### config.mk
export PLATFORM = asap7
export DESIGN_NAME = sqrt_pipe_param
export DESIGN_NICKNAME = d
export VERILOG_FILES = /design/src/rtl/sqrt_pipe_param.sv
export SDC_FILE = /design/constraint.sdc
export NUM_CORES = 2
export LEC_CHECK = 0
export ABC_AREA = 1
export BUFFER_PORTS_ARGS = -buffer_cell BUFx2_ASAP7_75t_R
export CAP_MARGIN = 20
export CELL_PAD_IN_SITES_DETAIL_PLACEMENT = 2
export CELL_PAD_IN_SITES_GLOBAL_PLACEMENT = 2
export CORE_MARGIN = 0.5
export CORE_UTILIZATION = 35
export CORNER = WC
export DETAILED_ROUTE_END_ITERATION = 8
export PLACE_DENSITY_LB_ADDON = 0.1
export SYNTH_ARGS = -nofsm -noshare
export SYNTH_HDL_FRONTEND = slang
export SYNTH_SLANG_ARGS = --single-unit
export TNS_END_PERCENT = 10
### constraint.sdc
# times in ps, capacitances in fF
create_clock -name clock -period 1183 [get_ports clock]
set_clock_uncertainty 20 [all_clocks]
set_input_delay 59.15 -clock clock [delete_from_list [all_inputs] [get_ports clock]]
set_output_delay 59.15 -clock clock [all_outputs]
set_load 3 [all_outputs]
### src/rtl/sqrt_pipe_param.sv
// Pipelined unsigned fixed-point square root (restoring, MSB first) with
// valid/ready backpressure, sideband tag, optional round-to-nearest and exact flag.
module sqrt_pipe_param #(
   parameter int IN_W           = 32,
   parameter int FRAC_W         = 16,
   parameter int BITS_PER_STAGE = 2,
   parameter int TAG_W          = 4,
   parameter int ROUND          = 0
) (
   input  logic                     clock,
   input  logic                     reset,
   input  logic                     in_valid,
   output logic                     in_ready,
   input  logic [IN_W-1:0]          in_data,
   input  logic [TAG_W-1:0]         in_tag,
   output logic                     out_valid,
   input  logic                     out_ready,
   output logic [IN_W/2+FRAC_W-1:0] out_data,
   output logic [TAG_W-1:0]         out_tag,
   output logic                     out_exact
);

   localparam int OUT_W = IN_W/2 + FRAC_W;
   localparam int SW    = 2*OUT_W;
   localparam int RW    = OUT_W + 2;
   localparam int NSTG  = (OUT_W + BITS_PER_STAGE - 1) / BITS_PER_STAGE;

   if ((IN_W % 2) != 0 || IN_W < 2) begin : g_bad_in_w
      $error("sqrt_pipe_param: IN_W must be even and >= 2");
   end
   if (BITS_PER_STAGE < 1 || BITS_PER_STAGE > 4) begin : g_bad_bps
      $error("sqrt_pipe_param: BITS_PER_STAGE must be in 1..4");
   end
   if (TAG_W < 1) begin : g_bad_tag_w
      $error("sqrt_pipe_param: TAG_W must be >= 1");
   end
   if (FRAC_W < 0) begin : g_bad_frac_w
      $error("sqrt_pipe_param: FRAC_W must be >= 0");
   end

   // One enable for the whole pipe: a stalled output freezes every stage, bubbles included.
   logic advance;
   assign advance  = !out_valid || out_ready;
   assign in_ready = advance;

   // Element gi feeds stage gi; element NSTG is the fully resolved root.
   logic             v_pipe [NSTG+1];
   logic [OUT_W-1:0] q_pipe [NSTG+1];
   logic [RW-1:0]    r_pipe [NSTG+1];
   logic [TAG_W-1:0] t_pipe [NSTG+1];
   logic [SW-1:0]    s_pipe [NSTG];

   assign v_pipe[0] = in_valid;
   assign q_pipe[0] = '0;
   assign r_pipe[0] = '0;
   assign t_pipe[0] = in_tag;
   assign s_pipe[0] = SW'(in_data) << (2*FRAC_W);

   genvar gi;
   generate
      for (gi = 0; gi < NSTG; gi++) begin : g_stg
         localparam int FIRST = OUT_W - 1 - gi*BITS_PER_STAGE;
         localparam int NB    = (FIRST + 1 < BITS_PER_STAGE) ? FIRST + 1 : BITS_PER_STAGE;

         logic [OUT_W-1:0] q_next;
         logic [RW-1:0]    r_next;
         logic [1:0]       pair;
         logic [RW-1:0]    r_shift;
         logic [RW-1:0]    trial;

         logic             valid_reg;
         logic [OUT_W-1:0] q_reg;
         logic [RW-1:0]    r_reg;
         logic [TAG_W-1:0] tag_reg;

         // Radix-2 restoring steps: bring down two radicand bits, try (q<<2)|1.
         always_comb begin
            q_next  = q_pipe[gi];
            r_next  = r_pipe[gi];
            pair    = '0;
            r_shift = '0;
            trial   = '0;
            for (int k = 0; k < NB; k++) begin
               pair    = s_pipe[gi][2*(FIRST-k) +: 2];
               r_shift = {r_next[RW-3:0], pair};
               trial   = {q_next, 2'b01};
               if (r_shift >= trial) begin
                  r_next = r_shift - trial;
                  q_next = (q_next << 1) | OUT_W'(1);
               end else begin
                  r_next = r_shift;
                  q_next = q_next << 1;
               end
            end
         end

         always_ff @(posedge clock) begin
            if (reset) begin
               valid_reg <= 1'b0;
            end else if (advance) begin
               valid_reg <= v_pipe[gi];
               if (v_pipe[gi]) begin
                  q_reg   <= q_next;
                  r_reg   <= r_next;
                  tag_reg <= t_pipe[gi];
               end
            end
         end

         assign v_pipe[gi+1] = valid_reg;
         assign q_pipe[gi+1] = q_reg;
         assign r_pipe[gi+1] = r_reg;
         assign t_pipe[gi+1] = tag_reg;

         if (gi < NSTG-1) begin : g_fwd
            logic [SW-1:0] s_reg;
            always_ff @(posedge clock) begin
               if (!reset && advance && v_pipe[gi]) begin
                  s_reg <= s_pipe[gi];
               end
            end
            assign s_pipe[gi+1] = s_reg;
         end
      end
   endgenerate

   logic             round_up;
   logic [OUT_W:0]   root_inc;
   logic [OUT_W-1:0] root_final;

   always_comb begin
      round_up   = (ROUND != 0) && (r_pipe[NSTG] > {2'b00, q_pipe[NSTG]});
      root_inc   = {1'b0, q_pipe[NSTG]} + {{OUT_W{1'b0}}, round_up};
      root_final = root_inc[OUT_W] ? '1 : root_inc[OUT_W-1:0];
   end

   // Output data only changes when a new result lands, so it stays put across bubbles.
   always_ff @(posedge clock) begin
      if (reset) begin
         out_valid <= 1'b0;
         out_data  <= '0;
         out_tag   <= '0;
         out_exact <= 1'b0;
      end else if (advance) begin
         out_valid <= v_pipe[NSTG];
         if (v_pipe[NSTG]) begin
            out_data  <= root_final;
            out_tag   <= t_pipe[NSTG];
            out_exact <= (r_pipe[NSTG] == '0);
         end
      end
   end

endmodule

==> results.cfg <==
[outcome]
status = completed

[power_and_ir_drop]
p_per_area_nw_per_um2 = 4010
ir_drop_mv = 2.02
p_leak_uw = 16.9

[worst_hold_path]
hp-class = input pin to flip-flop

[route]
drc = 0
drtPass1Iterations = 4
vias = 108000
wl_mm = 44.0
wl_per_cell_um = 3.12
vias_per_cell = 7.62
drt_first_iter_violations = 1365
ant_nets = 0

[timing]
fin_tns_setup_ps = 0
tightest_slew_ps = 270
maxSlewHeadroom_pct = 15.5
slew_violations = 0
rsz0062_at_grt = false
fmax_mhz = 882
fin_ws_ps = 49.0
finalHoldViolations = 0
final.min_clock_period_ps = 1134
fin_crit_sh_pct = 95.9
setup_viol = 0

[floorplan]
die_h_um = 65.4
dieWidth_um = 65.4
start_util_pct = 35.1
io_pins = 79
num_rows = 238
dieArea_um2 = 4280
core-area_um2 = 4140

[worst_setup_path]
crit_type = flip-flop to flip-flop
cp.arrival_ps = 1248
cp-start-kind = flip-flop
required_ps = 1297
critPathCaptureType = flip-flop
crit_fanout = 23

[placement]
port_buffers = 78
post-place-ws_ps = 34.1
gp_congestion = 0.593
dp_hpwl_mm = 37.2
dpl_cell_area_um2 = 1460
dp.cells = 13800

[yosys]
ys_types = 51
avgSynthCellArea_um2 = 0.110
async_flop_share_pct = 0
synthFlopType = DFFHQNx1
netlist.area_leader.share_pct = 19.7
ys_warn_count = 1
syn_nets = 13200
synth_seq_area_share_pct = 19.7
syn_inst = 13200
synth_area_leaders = DFFHQNx1 20%, NOR2x1 10%, OAI21x1 9.8%, NAND2x1 9.6%, AOI21x1 8.2%
synth-seq-cells = 979
yosysTopAreaCell = DFFHQNx1
synth_common_cells = 1982 x INVx1, 1682 x NOR2x1, 1596 x NAND2x1, 1221 x OAI21x1, 1115 x AO21x1
synth_most_common_cell = INVx1
synth_area_um2 = 1450

[layout]
nFillCells = 25700
syn_to_final_growth_pct = 4.40
largest_reg_flops = 477
finalNonFillerCells = 14100
n_antenna_cell = 0
finalCoreUtilization_pct = 36.6
fin_nets = 13400
drive_gt1_share_pct = 19.1
fin_area_um2 = 1520

[global_routing]
grt.total_usage_pct = 12.1
grt_pass1_vias = 105000
grt-ovfl-total = 0
grt_max_degree = 71
grt_first_pass_wirelength_mm = 64.4

[clock_tree]
cts_htree_levels = 3
path_clk_slew_ps = 21
cts_tree = built
insertion_delay_ps = 164
cts_setup_buffers = 0
cts_buffers = 74
max-clock-path-buffers = 4
cts_root_buffer = BUFx16f
clock-sinks = 979

[job]
cap_violations = 0
[worst max-delay path, cell delays in order, from the launching register on]
cell	delay [ps]
DFFHQNx1	135
INVx1	37
NAND2x1	41
AND2x2	43
OA21x2	43
NOR2x1	25
OAI21x1	50
NAND3x2	55
NOR2x2	79
NOR2x1	44
NOR2x1	38
NOR2x1	44
NOR2x2	34
INVx1	35
NOR2x1	37
AND2x2	45
OAI21x1	35
NAND3x2	63
NOR2x2	42
BUFx3	74
AND2x2	53
OAI21x1	18
[cell families (layout without fill, tap and decap cells)]
| family | after synthesis | count (layout) | synth area share, % |
|---|---|---|---|
| simple gates | 5022 | 5022 | 32.8 |
| buf+inv | 2491 | 2704 | 8.93 |
| flops | 979 | 979 | 19.7 |
| compound gates | 3765 | 3765 | 28.3 |
| xor+xnor | 840 | 840 | 9.29 |
| fa+ha+maj | 97 | 97 | 0.927 |
[path summary, 6_finish.rpt]
check / cells past startpoint / to / slack [ps] / from
max: 21 / g_stg[7].r_reg[16] / 49 / g_stg[6].r_reg[0]
max reg2reg: 21 / g_stg[7].r_reg[16] / 49 / g_stg[6].r_reg[0]
min: 7 / g_stg[0].g_fwd.s_reg[59] / 38 / in_data[27]
min reg2reg: 1 / g_stg[15].r_reg[2] / 56 / g_stg[15].r_reg[2]
[cells in the final DEF (no fill, tap or decap), types with 48 or more instances in the layout]
| master | instances |
|---|---|
| AND2x2 | 535 |
| AND3x1 | 520 |
| AND4x1 | 54 |
| AO21x1 | 1115 |
| AOI21x1 | 1027 |
| BUFx2 | 487 |
| BUFx24 | 70 |
| DFFHQNx1 | 979 |
| INVx1 | 1965 |
| INVx2 | 66 |
| MAJx2 | 87 |
| NAND2x1 | 1596 |
| NAND2x2 | 55 |
| NAND3x1 | 259 |
| NOR2x1 | 1682 |
| NOR2x2 | 70 |
| NOR3x1 | 109 |
| OA21x2 | 168 |
| OAI21x1 | 1221 |
| OAI22x1 | 142 |
| OR2x2 | 48 |
| OR3x1 | 52 |
| XNOR2x2 | 261 |
| XOR2x2 | 565 |
[per-layer routing]
metal / GRT usage [%] / vias to the layer above / wire length, µm
M7: 0 / - / 0
M6: 0 / 0 / 0
M5: 0.902 / 0 / 474
M4: 1.30 / 234 / 1430
M3: 28.1 / 2175 / 23900
M2: 27.3 / 62600 / 18200
M1: - / 42600 / -
[through the flow]
stage	power [µW]	hold WS (ps)
3_5_place_dp	5220	56.3
3_3_place_gp	5190	55.3
6_report	6070	37.7
4_1_cts	6120	0.0701
2_1_floorplan	4660	51.9
5_1_grt	6340	21.7
[final cells by class]
type	instances	area [µm²]	share of cell area (%)
tap	716	20.9	1.38
timing repair buffer	531	40.9	2.70
multi-input combinational	9724	1040	68.4
inverter	2046	91.0	6.00
clock buffer	101	36.2	2.39
sequential	979	285	18.8
clock inverter	26	4.55	0.300
[what timing repair did]
action | 4_1_cts | 5_1_grt
setup endpoints to repair | 0 | 26
resized for setup | 0 | 4
hold buffers | 190 | 0
hold endpoints to repair | 44 | 0
[power by group]
group	leakage (µW)	total [µW]	switching (µW)	internal, µW
registers	2.88	1200	192	1000
clock network	0.853	882	331	550
logic	13.1	3990	2350	1630
total	16.9	6070	2870	3180
Note: power is estimated with default switching activity, not from simulation.
